<file path="src/rtl/prog_instr_mem_if.sv">
// Fetch and program-load bus of the writable instruction memory.
// master = host/decode side, slave = prog_instr_mem.
interface prog_instr_mem_if #(
    parameter int unsigned DATA_W = 8,
    parameter int unsigned ADDR_W = 8
);
    logic              fetch_en;
    logic [ADDR_W-1:0] fetch_addr;
    logic [DATA_W-1:0] instruction;
    logic              instr_valid;
    logic              load_start;
    logic              load_valid;
    logic [DATA_W-1:0] load_data;
    logic              load_last;
    logic              load_ready;
    logic              load_busy;
    logic              load_done;
    logic [ADDR_W:0]   load_count;
    logic              parity_err;

    modport master (
        output fetch_en, fetch_addr, load_start, load_valid, load_data, load_last,
        input  instruction, instr_valid, load_ready, load_busy, load_done,
               load_count, parity_err
    );

    modport slave (
        input  fetch_en, fetch_addr, load_start, load_valid, load_data, load_last,
        output instruction, instr_valid, load_ready, load_busy, load_done,
               load_count, parity_err
    );
endinterface

</file>
<file path="src/rtl/prog_instr_mem.sv">
// Writable instruction memory: boot program restored on reset, 1-cycle registered
// fetch port, streaming load port. Optional even-parity per word via IMEM_PARITY_EN.
module prog_instr_mem #(
    parameter int unsigned DATA_W = 8,
    parameter int unsigned DEPTH  = 32,
    parameter int unsigned ADDR_W = 8
) (
    input  logic             clk,
    input  logic             reset,
    prog_instr_mem_if.slave  bus
);
    localparam int unsigned IDX_W = (DEPTH > 1) ? $clog2(DEPTH) : 1;
    localparam logic [ADDR_W-1:0] PTR_LAST = ADDR_W'(DEPTH - 1);
    localparam logic [ADDR_W:0]   DEPTH_L  = (ADDR_W+1)'(DEPTH);

    localparam logic [1:0] S_IDLE = 2'd0;
    localparam logic [1:0] S_LOAD = 2'd1;
    localparam logic [1:0] S_DONE = 2'd2;

    logic [1:0]        state_q, state_d;
    logic [ADDR_W-1:0] ptr_q;
    logic [DATA_W-1:0] mem_q [DEPTH];

    logic [DATA_W-1:0] instruction_q;
    logic              instr_valid_q;
    logic              load_ready_q;
    logic              load_busy_q;
    logic              load_done_q;
    logic [ADDR_W:0]   load_count_q;

    logic              wr_en_c;
    logic              last_beat_c;
    logic              fetch_hit_c;
    logic              in_range_c;
    logic [DATA_W-1:0] rd_word_c;

    function automatic logic [DATA_W-1:0] boot_word(input int unsigned idx);
        case (idx)
            0:       return DATA_W'(8'h49);
            1:       return DATA_W'(8'hC1);
            2:       return DATA_W'(8'h18);
            3:       return DATA_W'(8'hA9);
            4:       return DATA_W'(8'h4D);
            default: return '0;
        endcase
    endfunction

    // Next-state and write strobes; fetch is only serviced while idle
    always_comb begin
        state_d     = state_q;
        wr_en_c     = 1'b0;
        last_beat_c = 1'b0;
        fetch_hit_c = (state_q == S_IDLE) && bus.fetch_en;
        in_range_c  = {1'b0, bus.fetch_addr} < DEPTH_L;
        rd_word_c   = mem_q[bus.fetch_addr[IDX_W-1:0]];
        case (state_q)
            S_IDLE: begin
                if (bus.load_start) state_d = S_LOAD;
            end
            S_LOAD: begin
                if (bus.load_valid) begin
                    wr_en_c = 1'b1;
                    if (bus.load_last || (ptr_q == PTR_LAST)) begin
                        last_beat_c = 1'b1;
                        state_d     = S_DONE;
                    end
                end
            end
            S_DONE:  state_d = S_IDLE;
            default: state_d = S_IDLE;
        endcase
    end

    // Control, pointer and fetch registers
    always_ff @(posedge clk or posedge reset) begin
        if (reset) begin
            state_q       <= S_IDLE;
            ptr_q         <= '0;
            instruction_q <= '0;
            instr_valid_q <= 1'b0;
            load_ready_q  <= 1'b0;
            load_busy_q   <= 1'b0;
            load_done_q   <= 1'b0;
            load_count_q  <= '0;
        end else begin
            state_q      <= state_d;
            load_ready_q <= (state_d == S_LOAD);
            load_busy_q  <= (state_d != S_IDLE);
            load_done_q  <= (state_d == S_DONE);
            if ((state_q == S_IDLE) && bus.load_start) ptr_q <= '0;
            else if (wr_en_c)                          ptr_q <= ptr_q + ADDR_W'(1);
            if (last_beat_c) load_count_q <= (ADDR_W+1)'(ptr_q) + (ADDR_W+1)'(1);
            instr_valid_q <= fetch_hit_c;
            if (fetch_hit_c) instruction_q <= in_range_c ? rd_word_c : '0;
        end
    end

    // Program store; reset restores the boot program and discards a partial load
    always_ff @(posedge clk or posedge reset) begin
        if (reset) begin
            for (int unsigned i = 0; i < DEPTH; i++) mem_q[i] <= boot_word(i);
        end else if (wr_en_c) begin
            mem_q[ptr_q[IDX_W-1:0]] <= bus.load_data;
        end
    end

`ifdef IMEM_PARITY_EN
    logic [DEPTH-1:0] par_q;
    logic             parity_err_q;

    always_ff @(posedge clk or posedge reset) begin
        if (reset) begin
            for (int unsigned i = 0; i < DEPTH; i++) par_q[i] <= ^boot_word(i);
            parity_err_q <= 1'b0;
        end else begin
            if (wr_en_c) par_q[ptr_q[IDX_W-1:0]] <= ^bus.load_data;
            if (fetch_hit_c)
                parity_err_q <= in_range_c &&
                                ((^rd_word_c) != par_q[bus.fetch_addr[IDX_W-1:0]]);
            else if (state_q != S_IDLE)
                parity_err_q <= 1'b0;
        end
    end

    assign bus.parity_err = parity_err_q;
`else
    assign bus.parity_err = 1'b0;
`endif

    assign bus.instruction = instruction_q;
    assign bus.instr_valid = instr_valid_q;
    assign bus.load_ready  = load_ready_q;
    assign bus.load_busy   = load_busy_q;
    assign bus.load_done   = load_done_q;
    assign bus.load_count  = load_count_q;

endmodule

</file>
<file path="src/flat_wrapper.sv">
// flat-port wrapper written by rule: the top's interface ports become plain ports
module prog_instr_mem_flat 
#(
    parameter int unsigned DATA_W = 8,
    parameter int unsigned DEPTH  = 32,
    parameter int unsigned ADDR_W = 8
)
  (clk, reset, bus_fetch_en, bus_fetch_addr, bus_load_start, bus_load_valid, bus_load_data, bus_load_last, bus_instruction, bus_instr_valid, bus_load_ready, bus_load_busy, bus_load_done, bus_load_count, bus_parity_err);
  prog_instr_mem_if #(.DATA_W(DATA_W), .ADDR_W(ADDR_W)) bus_i ();
  input  logic clk;
  input  logic reset;
  input wire logic [$bits(bus_i.fetch_en)-1:0] bus_fetch_en;
  input wire logic [$bits(bus_i.fetch_addr)-1:0] bus_fetch_addr;
  input wire logic [$bits(bus_i.load_start)-1:0] bus_load_start;
  input wire logic [$bits(bus_i.load_valid)-1:0] bus_load_valid;
  input wire logic [$bits(bus_i.load_data)-1:0] bus_load_data;
  input wire logic [$bits(bus_i.load_last)-1:0] bus_load_last;
  output wire logic [$bits(bus_i.instruction)-1:0] bus_instruction;
  output wire logic [$bits(bus_i.instr_valid)-1:0] bus_instr_valid;
  output wire logic [$bits(bus_i.load_ready)-1:0] bus_load_ready;
  output wire logic [$bits(bus_i.load_busy)-1:0] bus_load_busy;
  output wire logic [$bits(bus_i.load_done)-1:0] bus_load_done;
  output wire logic [$bits(bus_i.load_count)-1:0] bus_load_count;
  output wire logic [$bits(bus_i.parity_err)-1:0] bus_parity_err;
  assign bus_i.fetch_en = bus_fetch_en;
  assign bus_i.fetch_addr = bus_fetch_addr;
  assign bus_i.load_start = bus_load_start;
  assign bus_i.load_valid = bus_load_valid;
  assign bus_i.load_data = bus_load_data;
  assign bus_i.load_last = bus_load_last;
  assign bus_instruction = bus_i.instruction;
  assign bus_instr_valid = bus_i.instr_valid;
  assign bus_load_ready = bus_i.load_ready;
  assign bus_load_busy = bus_i.load_busy;
  assign bus_load_done = bus_i.load_done;
  assign bus_load_count = bus_i.load_count;
  assign bus_parity_err = bus_i.parity_err;
  prog_instr_mem #(.DATA_W(DATA_W), .DEPTH(DEPTH), .ADDR_W(ADDR_W)) u_core (.clk(clk), .reset(reset), .bus(bus_i));
endmodule
</file>
<file path="config.mk">
export PLATFORM = ihp-sg13g2
export DESIGN_NAME = prog_instr_mem_flat
export DESIGN_NICKNAME = d
export VERILOG_FILES = /design/src/rtl/prog_instr_mem_if.sv /design/src/rtl/prog_instr_mem.sv /design/src/flat_wrapper.sv
export SDC_FILE = /design/constraint.sdc
export NUM_CORES = 1
export LEC_CHECK = 0
export BUFFER_PORTS_ARGS = -buffer_cell sg13g2_buf_2
export CORE_UTILIZATION = 25
export DETAILED_ROUTE_END_ITERATION = 7
export PLACE_DENSITY = 0.36
export SYNTH_ARGS = -nofsm -noshare
export SYNTH_HDL_FRONTEND = slang
export SYNTH_SLANG_ARGS = --single-unit
</file>
<file path="constraint.sdc">
create_clock -name clk -period 7.9 [get_ports clk]
set_clock_uncertainty 0.15 [all_clocks]
set_input_delay 1.58 -clock clk [delete_from_list [all_inputs] [get_ports clk]]
set_output_delay 1.58 -clock clk [all_outputs]
set_load 0.005 [all_outputs]
</file>
======== After elaboration in Yosys (flattened, before gate mapping) ========
Index checks and enable logic that the tools add are counted.
Widths: inputs -> output; s select.
operators by class
  $mul .................................... 0
  equality and inequality tests ........... 4
  shifts and indexed selects .............. 0
  bitwise operators ....................... 2
  muxes and demuxes ....................... 18
  div/mod/pow operators ................... 0
  order comparisons ....................... 4
  reductions and logical operators ........ 7
  add/subtract/negate cells ............... 2
operators with widths
  operator             number
  $bwmux 256           1
  $mux 8               6
  $bmux 8 s5           1
  $demux 8 s5          1
  $ge 6x6->1 const B   2
  $not 5->6            2
  $add 8x1->9 const B  1
  $add 8x1->8 const B  1
  $eq 8x5->1 const B   1
  $lt 8x6->1 const B   1
  $lt 6x1->1 const B   1
  $mux 2               3
  $mux 1               5
  $eq 2x1->1 const B   2
  $pmux 2 s2           1
  $reduce_bool 2->1    2
  $logic_and 1x1->1    3
  $eq 2x2->1 const B   1
  $logic_not 2->1      1
  $logic_or 1x1->1     1
word-level totals
  ROM bits ................................ 0
  RAM bits ................................ 0
  memories ................................ 0
  latch bits .............................. 0
  logic and storage cells ................. 77
  flip-flop bits (word level) ............. 287

======== Depth between registers and ports, before layout ========
Gate-level depths: netlist of the first run.
  depth in word-level cells ............... 6
  gate-level depth with buffers ........... 9
  depth with buffers taken out ............ 5

======== Worst setup path before layout of the first run ========
Ideal clock, no wire load.
  path type ............................... in2reg
  start ................................... input bus_fetch_addr[1]
  end ..................................... register u_core.instruction_q[0], in the netlist u_core.bus.instruction[0]
  stages on the path ...................... 6
  setup slack ............................. 5.241 ns
  arrival time ............................ 2.390 ns
  cell sequence ........................... buf_2 buf_2 mux4_1 a22oi_1 nand3_1 a21o_1
between the ends
  word-level cells in the longest chain between the ends .. 5
  elaborated cells between the ends (all ways) .. 6
  classes of those cells .................. order compare (1); mux (4); bitwise (1)
RTL lines
  what                                        RTL line              source
  start: declaration                          flat_wrapper.sv:13    input wire logic [$bits(bus_i.fetch_addr)-1:0] bus_fetch_addr;
  $not 5->6 (implied by the code)             prog_instr_mem.sv:55  rd_word_c = mem_q[bus.fetch_addr[IDX_W-1:0]];
  $bmux 8 s5                                  prog_instr_mem.sv:55
  $mux 8 (implied by the code) (2 in series)  prog_instr_mem.sv:55
  $mux 8 *                                    prog_instr_mem.sv:94  if (fetch_hit_c) instruction_q <= in_range_c ? rd_word_c : '0;
  end signal: assignment                      prog_instr_mem.sv:94
  end: declaration                            prog_instr_mem.sv:24  logic [DATA_W-1:0] instruction_q;
Every way passes the cells marked *; elsewhere a longest branch is shown, timed or not. The select of a mux whose other input is x is not followed.
A chain may end at the register's enable or synchronous reset.

======== Worst setup path in the final report of the first run ========
  start ................................... input bus_fetch_addr[0]
  end ..................................... register u_core.instruction_q[4], in the netlist u_core.bus.instruction[4]
The elaborated chain is that of the path after synthesis.

==> reports/summary.md, run 1 <==
Power
- 3.904 mW — overall power consumption
- 676.6 uW — net switching power of the design
- 145.2 mW/mm^2 — Power per Cell Area
- 0.566 — sequential cell fraction of total power
- 3.223 mW — internal portion of total power
- 0.1733 — Switching Fraction
- 0.356 — fraction of power consumed by the clock network
- 0.078 — share of power burned in combinational logic
- 4551 nW — Lkg Pwr
- 1.294 mV — worst vdd rail ir drop

Floorplan
- 0.1213 mm^2 — full die area
- 0.2530 — effective utilization at floorplan
- 82 — number of placement rows
- 0.09701 mm^2 — area of the core
- 348.3 um — x dimension of the die
- 44 — total I/O pin count
- 0 — tap cells
- 348.3 um — die outline height

Placed design
- 42 — I/O Buffers
- 0.4621 — routability congestion estimate from global placement
- 1046 — Cell Count Post-Placement
- 39720 um — detailed placement HPWL
- 4112 ps — pre-CTS setup slack

Synth
- sg13g2_dfrbpq_1 (57%), sg13g2_mux2_1 (19%), sg13g2_mux4_1 (9.5%) — cells taking the most area after synthesis
- sg13g2_dfrbpq_1 — area leader, netlist
- 0.02454 mm^2 — cell area after synthesis
- sg13g2_dfrbpq_1 (285), sg13g2_mux2_1 (254), sg13g2_mux4_1 (61), sg13g2_nand2_1 (51), sg13g2_o21ai_1 (50) — commonest cells in the netlist
- 34 — post-synthesis cell type count
- 24.89 um^2 — Syn Area/Cell
- 1 — Ys Warns
- sg13g2_dfrbpq_1 — most frequent cell after synthesis
- 285 — #FFs+latches synth
- 0.5690 — sequential cell area fraction in the yosys report
- sg13g2_dfrbpq_1 — predominant post-synthesis flop cell
- 0.5690 — share of the synthesized area in the top cell type
- 986 — number of cells produced by synthesis
- 1008 — nets in the synthesized netlist

Final layout
- 1115 — Final #Nets
- 1096 — number of cells in the finished layout apart from fillers
- 0 — count of antenna diodes in the layout
- 0.09033 — share of post-route cells with drive strength above 1
- 6279 — number of fillers in the final layout
- 9.620% — synth-to-layout area growth

STA
- 0 — final setup fails
- 0.4368 — final cycle utilization of the critical path
- 0 — number of pins exceeding their max-slew limit in the final report
- false — unrepaired setup endpoints after global routing
- 3451 ps — shortest clock period the worst path allows after layout
- 0 — number of max-fanout violations in the final report
- 0 ps — total negative setup slack
- 131.1 ps — minimum hold slack
- 0 — hold violation total from the final report
- 4449 ps — Worst Setup Slack, final
- 0.6400 — normalized max-slew margin
- 289.8 MHz — highest clock rate
- 902.6 ps — measured slew at the worst slew-check pin

Setup path
- 3440 ps — Crit path arrival time
- flip-flop — critical path endpoint category
- 310 ps — largest stage delay on the critical path
- sg13g2_buf_1 — slowest CP cell
- sg13g2_buf_1 — most numerous cell on the critical path
- 8 — critical path peak fanout
- 7890 ps — Worst Path Required
- 5650 ps — Worst R2R Setup Slack
- buf_2 -> buf_1 -> buf_1 -> buf_1 -> buf_1 -> mux4_1 -> mux2_1 -> nor2b_1 -> or4_1 -> o21ai_1 — critical-path cell list
- input pin to flip-flop — startpoint-to-endpoint class of the critical path
- input pin — startpoint class of the critical path

Flow run
- 0 — total of max-cap violations

Global routing
- 0 — number of antenna violations at the first check in global routing
- 0.05906 — Total GRT Usage
- 9128 — vias in the first global route
- 9 — maximum number of pins on one net before global-route repair
- 0 — remaining global-route overflow
- 78680 um — wire length of the first global-routing pass

Clocking
- 280 ps — Worst-Skew Late Latency
- 30 ps — Clk pin slew, worst setup/hold paths
- 0 — Post-CTS Setup Bufs
- sg13g2_buf_16 — Root Buffer
- 3 — clk buf depth
- 0 — number of gates resized after cts
- 3 — deepest level of the CTS H-tree
- 0 — number of hold buffers added after CTS
- done — CTS tree
- 285 — TritonCTS Sinks
- 45 — number of buffers created by CTS

Detailed routing
- 49.82 um — DR WL/cell
- 0 — Final ANT Viol Nets
- 7.191 — routed vias/inst
- 54600 um — aggregate routed wire length
- 4 — total iterations of the first detailed-routing run
- 7881 — total number of vias
- 0 — post-detailed-route DRC marker count
- 311 — Starting DRT DRC Count

Outcome
- complete, no violations — run status

Min path
- flip-flop to flip-flop — Worst Hold Class

[cells in the final DEF (no fill, tap or decap), types with 9 or more instances in the layout]
| cell type | Yosys | routed |
|---|---|---|
| sg13g2_mux4_1 | 61 | 61 |
| sg13g2_buf_1 | 45 | 126 |
| sg13g2_inv_1 | 16 | 16 |
| sg13g2_nand3_1 | 14 | 14 |
| sg13g2_dfrbpq_1 | 285 | 285 |
| sg13g2_buf_2 | 26 | 42 |
| sg13g2_buf_16 | 0 | 49 |
| sg13g2_mux2_1 | 254 | 254 |
| sg13g2_nand2_1 | 51 | 51 |
| sg13g2_o21ai_1 | 50 | 50 |
| sg13g2_nor2b_1 | 24 | 24 |
| sg13g2_nand2b_1 | 14 | 14 |
| sg13g2_nor2_1 | 41 | 41 |
| sg13g2_a22oi_1 | 9 | 9 |
[cell type report]
class / instances / area (um^2) / share of cell area
multi-input combinational: 576 / 9301 / 0.3458
inverter: 16 / 87.09 / 0.003238
clock buffer: 50 / 2246 / 0.08351
sequential: 285 / 13960 / 0.5191
timing repair buffer: 168 / 1295 / 0.04816
tie: 1 / 7.258 / 0.0002698
[metal layers]
layer / global-route usage / vias to the layer above / routed length (um)
Metal5: 0 / - / 2
Metal4: 0 / 2 / 44
Metal3: 0.1071 / 22 / 27510
Metal2: 0.1307 / 3837 / 27050
Metal1: - / 4020 / -
[worst max-delay path, delay by kind of cell]
family                 cells  cell delay [ps]
AND/OR/NAND/NOR            2              250
multiplexers               2              320
buffers and inverters      5             1200
AO/OA/AOI/OAI              1               90
[power groups by stage]
| stage | logic (mW) | registers [mW] | clock network (mW) |
|---|---|---|---|
| 2_1_floorplan | 0.235 | 2.23 | 0 |
| 5_1_grt | 0.341 | 2.22 | 1.45 |
| 3_5_place_dp | 0.312 | 2.23 | 0 |
| 6_report | 0.306 | 2.21 | 1.39 |
| 4_1_cts | 0.312 | 2.21 | 1.40 |
| 3_3_place_gp | 0.313 | 2.23 | 0 |
[logic make-up (layout without fill, tap and decap cells)]
group                     Yosys count  in the layout  synth area share
DFF                               285            285            0.5690
and+or+nand+nor                   178            178           0.06160
xor gates and xnor gates            7              7          0.004141
muxes                             315            315            0.2825
buffers and inverters             124            234           0.05169
other                               1              1         0.0002958
AOI/OAI and AO/OA                  76             76           0.03075
[flip-flops by register name, indices dropped and copies added (netlist names)]
register	count
u_core.state_q	1
u_core.bus.load_done	1
u_core.bus.load_busy	1
u_core.bus.instr_valid	1
u_core.mem_q	256
u_core.bus.instruction	8
u_core.bus.load_count	9
u_core.ptr_q	8
[per-stage QoR]
stage	cell area, um^2	util
final	26900	0.2773
after detailed placement	24650	0.2541
after CTS	26900	0.2773
after global routing	26900	0.2773
after floorplan	24540	-
after global placement	24650	0.2541
[path summary, 6_finish.rpt]
path	from	to	cells past startpoint
worst max-delay path	bus_fetch_addr[0]	u_core.bus.instruction[4]	10
max in group asynchronous	reset	u_core.mem_q[68]	8
min in group asynchronous	reset	u_core.mem_q[178]	2
worst min-delay path	u_core.bus.load_count[0]	u_core.bus.load_count[0]	2
worst max register to register	u_core.bus.load_done	u_core.mem_q[143]	5
worst min register to register	u_core.bus.load_count[0]	u_core.bus.load_count[0]	2
Power figures use the tool's default switching activity.
==> run 2, diff against run 1 <==
- PLACE_DENSITY: 0.36 -> 0.37
- clock period: 7.9 -> 2.9 ns (I/O delays scaled with it)
==> run 2 against run 1 <==
Clock power rose to 2.7 times the previous value. Die area did not move. First-iteration DRC count fell by 6.8%. Core utilization rose by 0.37 points. Register-to-register slack got worse by 4600 ps. Largest power group unchanged. Count of clock-buffer cells in the layout did not move. Non-clock buffer count rose by 41. Final cell count rose by 3.7%. Highest routed layer is now Metal4.
==> reports/summary.md, run 2 (synthesis results as in run 1) <==
STA
- 132.3 ps — minimum hold slack
- false — unrepaired setup endpoints after global routing
- 0 — number of pins exceeding their max-slew limit in the final report
- 0.6885 — final cycle utilization of the critical path
- 500.8 MHz — highest clock rate
- 0 — number of max-fanout violations in the final report
- 0 ps — total negative setup slack
- 0 — hold violation total from the final report
- 436.2 ps — measured slew at the worst slew-check pin
- 1997 ps — shortest clock period the worst path allows after layout
- 0.8260 — normalized max-slew margin
- 0 — final setup fails

Final layout
- sg13g2_dfrbpq_1 (285), sg13g2_mux2_1 (254), sg13g2_buf_1 (152), sg13g2_mux4_1 (61), sg13g2_buf_2 (54) — commonest non-fill, non-tap cells in the layout
- 0 — count of antenna diodes in the layout
- u_core.mem_q — Most flops, register
- 256 — flip-flop count of the largest register, all copies and words added
- 0.1011 — share of post-route cells with drive strength above 1
- sg13g2_dfrbpq_1 — most common library cell in the layout ignoring fill and taps
- 0.2810 — final cell utilization of the core
- 11.07% — synth-to-layout area growth
- 1156 — Final #Nets

Floorplan
- 0.2530 — effective utilization at floorplan
- 0 — tap cells
- 82 — number of placement rows
- 348.3 um — x dimension of the die
- 0.09701 mm^2 — area of the core
- 0.1213 mm^2 — full die area
- 348.3 um — die outline height
- 44 — total I/O pin count

Min path
- 2 — count of cells along the worst hold path
- u_core.bus.load_count[4] — Worst Hold Path EP
- flip-flop to flip-flop — Worst Hold Class
- u_core.bus.load_count[4] — Hold Crit Start

Clocking
- 45 — number of buffers created by CTS
- 270 ps — Worst-Skew Late Latency
- 3 — deepest level of the CTS H-tree
- done — CTS tree
- 0 — Post-CTS Setup Bufs
- 0 — number of hold buffers added after CTS
- 3 — clk buf depth
- sg13g2_buf_16 — Root Buffer
- 30 ps — Clk pin slew, worst setup/hold paths
- 285 — TritonCTS Sinks
- 0 — number of gates resized after cts

Detailed routing
- 0 — Final ANT Viol Nets
- 4 — total iterations of the first detailed-routing run
- 0 — post-detailed-route DRC marker count
- 48.34 um — DR WL/cell
- 8047 — total number of vias
- 54960 um — aggregate routed wire length
- 290 — Starting DRT DRC Count
- 7.077 — routed vias/inst

Setup path
- u_core.mem_q[96] — worst reg2reg endpoint
- input pin — startpoint class of the critical path
- 8 — critical path peak fanout
- u_core.bus.load_done — startpoint of the lowest-slack register-to-register path
- flip-flop — critical path endpoint category
- bus_fetch_addr[3] — Crit. Startpoint
- 2000 ps — Crit path arrival time
- 7 — path depth of the worst reg2reg path
- input pin to flip-flop — startpoint-to-endpoint class of the critical path
- 2900 ps — Worst Path Required
- 1030 ps — Worst R2R Setup Slack

Power
- 10.61 mW — overall power consumption
- 0.353 — fraction of power consumed by the clock network
- 389.2 mW/mm^2 — Power per Cell Area
- 0.568 — sequential cell fraction of total power
- 0.079 — share of power burned in combinational logic
- 1.818 mW — net switching power of the design
- 8.786 mW — internal portion of total power
- 0.1714 — Switching Fraction
- 3.088 mV — worst vdd rail ir drop
- 4540 nW — Lkg Pwr

Flow run
- 0 — total of max-cap violations

Global routing
- 9 — maximum number of pins on one net before global-route repair
- 79340 um — wire length of the first global-routing pass
- 0.05994 — Total GRT Usage
- 0 — number of antenna violations at the first check in global routing
- 9290 — vias in the first global route
- 0 — remaining global-route overflow

Placed design
- 0.4631 — routability congestion estimate from global placement
- 40310 um — detailed placement HPWL
- 42 — I/O Buffers

Outcome
- complete, no violations — run status

## run 2: cell types whose count changed in the layout (fill, tap and decap cells not counted), sizes merged
cell,delta
buf,+41
## run 2: worst max path at each step
| stage | endpoint | slack (ps) | cells past startpoint |
|---|---|---|---|
| after CTS | u_core.bus.instruction[3] | 900 | 9 |
| after global routing | u_core.bus.instruction[3] | 790 | 9 |
| final | u_core.bus.instruction[3] | 900 | 9 |
| after detailed placement | u_core.bus.instruction[3] | 570 | 9 |
| after floorplan | u_core.bus.instr_valid | 720 | 1 |
| after global placement | u_core.bus.instruction[3] | 540 | 9 |
## run 2: per-stage QoR
step / instances / cell area, um^2 / worst slack [ps]
floorplan: 986 / 24540 / 716.3
global placement: 1087 / 25010 / 539.5
detailed placement: 1087 / 25010 / 568.5
CTS: 1137 / 27250 / 900.5
global route: 1137 / 27250 / 792.6
finish: 1137 / 27250 / 903.4
## run 2: critical path: stages
cell and delay (ps):
sg13g2_buf_2 190, sg13g2_buf_2 210, sg13g2_buf_1 270, sg13g2_buf_1 170
sg13g2_mux4_1 150, sg13g2_a22oi_1 90, sg13g2_nand2_1 170, sg13g2_nand3_1 90
sg13g2_nand3_1 70
## run 2: metal layers
layer	vias up	track usage	wire [um]
Metal1	4094	-	-
Metal2	3905	0.1320	26420
Metal3	48	0.1092	27840
Metal4	0	0	704
Metal5	-	0	0
## run 2: layout make-up
cell class / instances / area [um^2]
timing repair buffer: 209 / 1646
tie: 1 / 7.258
multi-input combinational: 576 / 9301
sequential: 285 / 13960
inverter: 16 / 92.53
clock buffer: 50 / 2246
fill: 6241 / 69750
## run 2: power groups by stage
stage / sequential (mW) / combinational [mW] / clock (mW)
floorplan: 6.02 / 0.641 / 0
global placement: 6.07 / 0.858 / 0
detailed placement: 6.07 / 0.855 / 0
CTS: 6.03 / 0.856 / 3.79
global route: 6.06 / 0.936 / 3.93
finish: 6.03 / 0.833 / 3.75
==> run 3, diff against run 2 <==
- clock period: 2.9 -> 1.8 ns (I/O delays scaled with it)
==> run 3 against run 2 <==
Sequential power is 61% higher. Sequential share of layout area decreased by 1.6 points. Worst hold slack worse by 2.9 ps. Critical path type is now flip-flop to flip-flop. Power increased by 62%. Design area up 3.2%. Global-route usage is 0.11 points higher. Largest cell class unchanged. Register-to-register slack worse by 800 ps. Wire length grew 2.2%. Critical path depth is 4 lower. Worst setup slack worse by 680 ps. Combinational power is 69% higher.
==> reports/summary.md, run 3 (synthesis results as in run 1) <==
Min path
- u_core.bus.load_count[0] — Hold Crit Start
- flip-flop to flip-flop — Worst Hold Class

Final layout
- u_core.mem_q — Most flops, register
- 1167 — number of cells in the finished layout apart from fillers
- 0 — count of antenna diodes in the layout
- 1186 — Final #Nets
- 14.61% — synth-to-layout area growth
- sg13g2_dfrbpq_1 — most common library cell in the layout ignoring fill and taps
- 0.1628 — share of post-route cells with drive strength above 1
- 0.2899 — final cell utilization of the core
- sg13g2_dfrbpq_1 (285), sg13g2_mux2_1 (254), sg13g2_buf_1 (107), sg13g2_buf_2 (83), sg13g2_mux4_1 (61) — commonest non-fill, non-tap cells in the layout
- 256 — flip-flop count of the largest register, all copies and words added

Setup path
- simple AND/OR/NAND/NOR gates — kind of cell adding the most delay to the critical path
- sg13g2_nor3_1 — slowest CP cell
- u_core.ptr_q[4] — startpoint of the lowest-slack register-to-register path
- flip-flop — startpoint class of the critical path
- 1810 ps — Worst Path Required
- u_core.ptr_q[4] — Crit. Startpoint
- flip-flop — critical path endpoint category
- flip-flop to flip-flop — startpoint-to-endpoint class of the critical path
- 300 ps — largest stage delay on the critical path
- 1580 ps — Crit path arrival time
- 2 — Buf+Inv Stages, Crit Path
- sg13g2_buf_1 — most numerous cell on the critical path
- 7 — critical path peak fanout
- buf_1 -> nor3_1 -> nand3_1 -> buf_1 -> mux2_1 — critical-path cell list

STA
- 0 — number of pins exceeding their max-slew limit in the final report
- 0.8742 — final cycle utilization of the critical path
- 0 — final setup fails
- 349.9 ps — measured slew at the worst slew-check pin
- 635.5 MHz — highest clock rate
- 0 — hold violation total from the final report
- 1574 ps — shortest clock period the worst path allows after layout
- false — unrepaired setup endpoints after global routing
- 0.8605 — normalized max-slew margin
- 129.4 ps — minimum hold slack
- 0 — number of max-fanout violations in the final report
- 226.5 ps — Worst Setup Slack, final

Placed design
- 42 — I/O Buffers
- 1117 — Cell Count Post-Placement
- 0.4673 — routability congestion estimate from global placement
- 41490 um — detailed placement HPWL
- -0.4391 ps — pre-CTS setup slack

Clocking
- sg13g2_buf_16 — Root Buffer
- 280 ps — Worst-Skew Late Latency
- 0 — Post-CTS Setup Bufs
- 3 — clk buf depth
- 0 — number of gates resized after cts
- 45 — number of buffers created by CTS
- 285 — TritonCTS Sinks
- 30 ps — Clk pin slew, worst setup/hold paths
- done — CTS tree
- 0 — number of hold buffers added after CTS
- 3 — deepest level of the CTS H-tree

Floorplan
- 82 — number of placement rows
- 0.09701 mm^2 — area of the core
- 348.3 um — die outline height
- 0.1213 mm^2 — full die area
- 44 — total I/O pin count
- 0.2530 — effective utilization at floorplan
- 348.3 um — x dimension of the die
- 0 — tap cells

Detailed routing
- 0 — Final ANT Viol Nets
- 56180 um — aggregate routed wire length
- 498 um — routed wl Metal4
- Metal4 — uppermost layer routed
- 0 — post-detailed-route DRC marker count
- 6.897 — routed vias/inst
- 8049 — total number of vias
- 48.14 um — DR WL/cell
- 336 — Starting DRT DRC Count
- 28090 um — routed wl Metal3
- 4 — total iterations of the first detailed-routing run
- 27590 um — DRT Metal2 WL

Power
- 610.8 mW/mm^2 — Power per Cell Area
- 4504 nW — Lkg Pwr
- 8.267 mV — worst vdd rail ir drop
- 17.18 mW — overall power consumption

Global routing
- 0 — remaining global-route overflow
- 9 — maximum number of pins on one net before global-route repair
- 0.06100 — Total GRT Usage
- 80390 um — wire length of the first global-routing pass
- 0 — number of antenna violations at the first check in global routing
- 9385 — vias in the first global route

Outcome
- complete, no violations — run status

Flow run
- 0 — total of max-cap violations

[run 3: changes by cell type in the layout (fill, tap and decap cells not counted)]
cell / change
sg13g2_buf_4: +20
sg13g2_buf_2: +29
sg13g2_buf_8: +25
sg13g2_buf_16: +1
sg13g2_buf_1: -45
sg13g2_inv_4: -1
sg13g2_inv_8: +1
[run 3: layer usage]
| metal | GRT usage | vias to the layer above |
|---|---|---|
| Metal5 | 0 | - |
| Metal4 | 0 | 0 |
| Metal3 | 0.1106 | 41 |
| Metal2 | 0.1350 | 3859 |
| Metal1 | - | 4149 |
[run 3: area by class of cell]
cell class,instances,area (um^2)
sequential,285,13960
clock buffer,50,2246
inverter,16,99.79
tie,1,7.258
multi-input combinational,576,9301
fill,6217,68880
timing repair buffer,239,2508
[run 3: final timing paths]
path	endpoint	slack [ps]	cells past startpoint
min reg2reg	u_core.bus.load_count[0]	130	2
min	u_core.bus.load_count[0]	130	2
max in group asynchronous	u_core.bus.instruction[7]	780	5
min in group asynchronous	u_core.bus.load_count[0]	190	2
max	u_core.mem_q[245]	230	5
max reg2reg	u_core.mem_q[245]	230	5
[run 3: metrics by stage]
stage	TNS [ps]	cell area, um^2
after global placement	-0.5046	25880
after CTS	0	28120
after detailed placement	-0.4391	25880
final	0	28120
after floorplan	0	24550
after global routing	0	28120
[run 3: where the power goes]
part | internal (mW) | switching (mW) | total (mW)
Sequential | 9.47 | 0.245 | 9.71
Combinational | 0.751 | 0.663 | 1.41
Clock | 4.00 | 2.05 | 6.05
Total | 14.2 | 2.95 | 17.2
[run 3: worst reg2reg max path: cells and delay by family (launching register included)]
kind          cells  stage delay, ps
buf+inv           2             400
flops             1             230
mux               1             190
simple gates      2             490
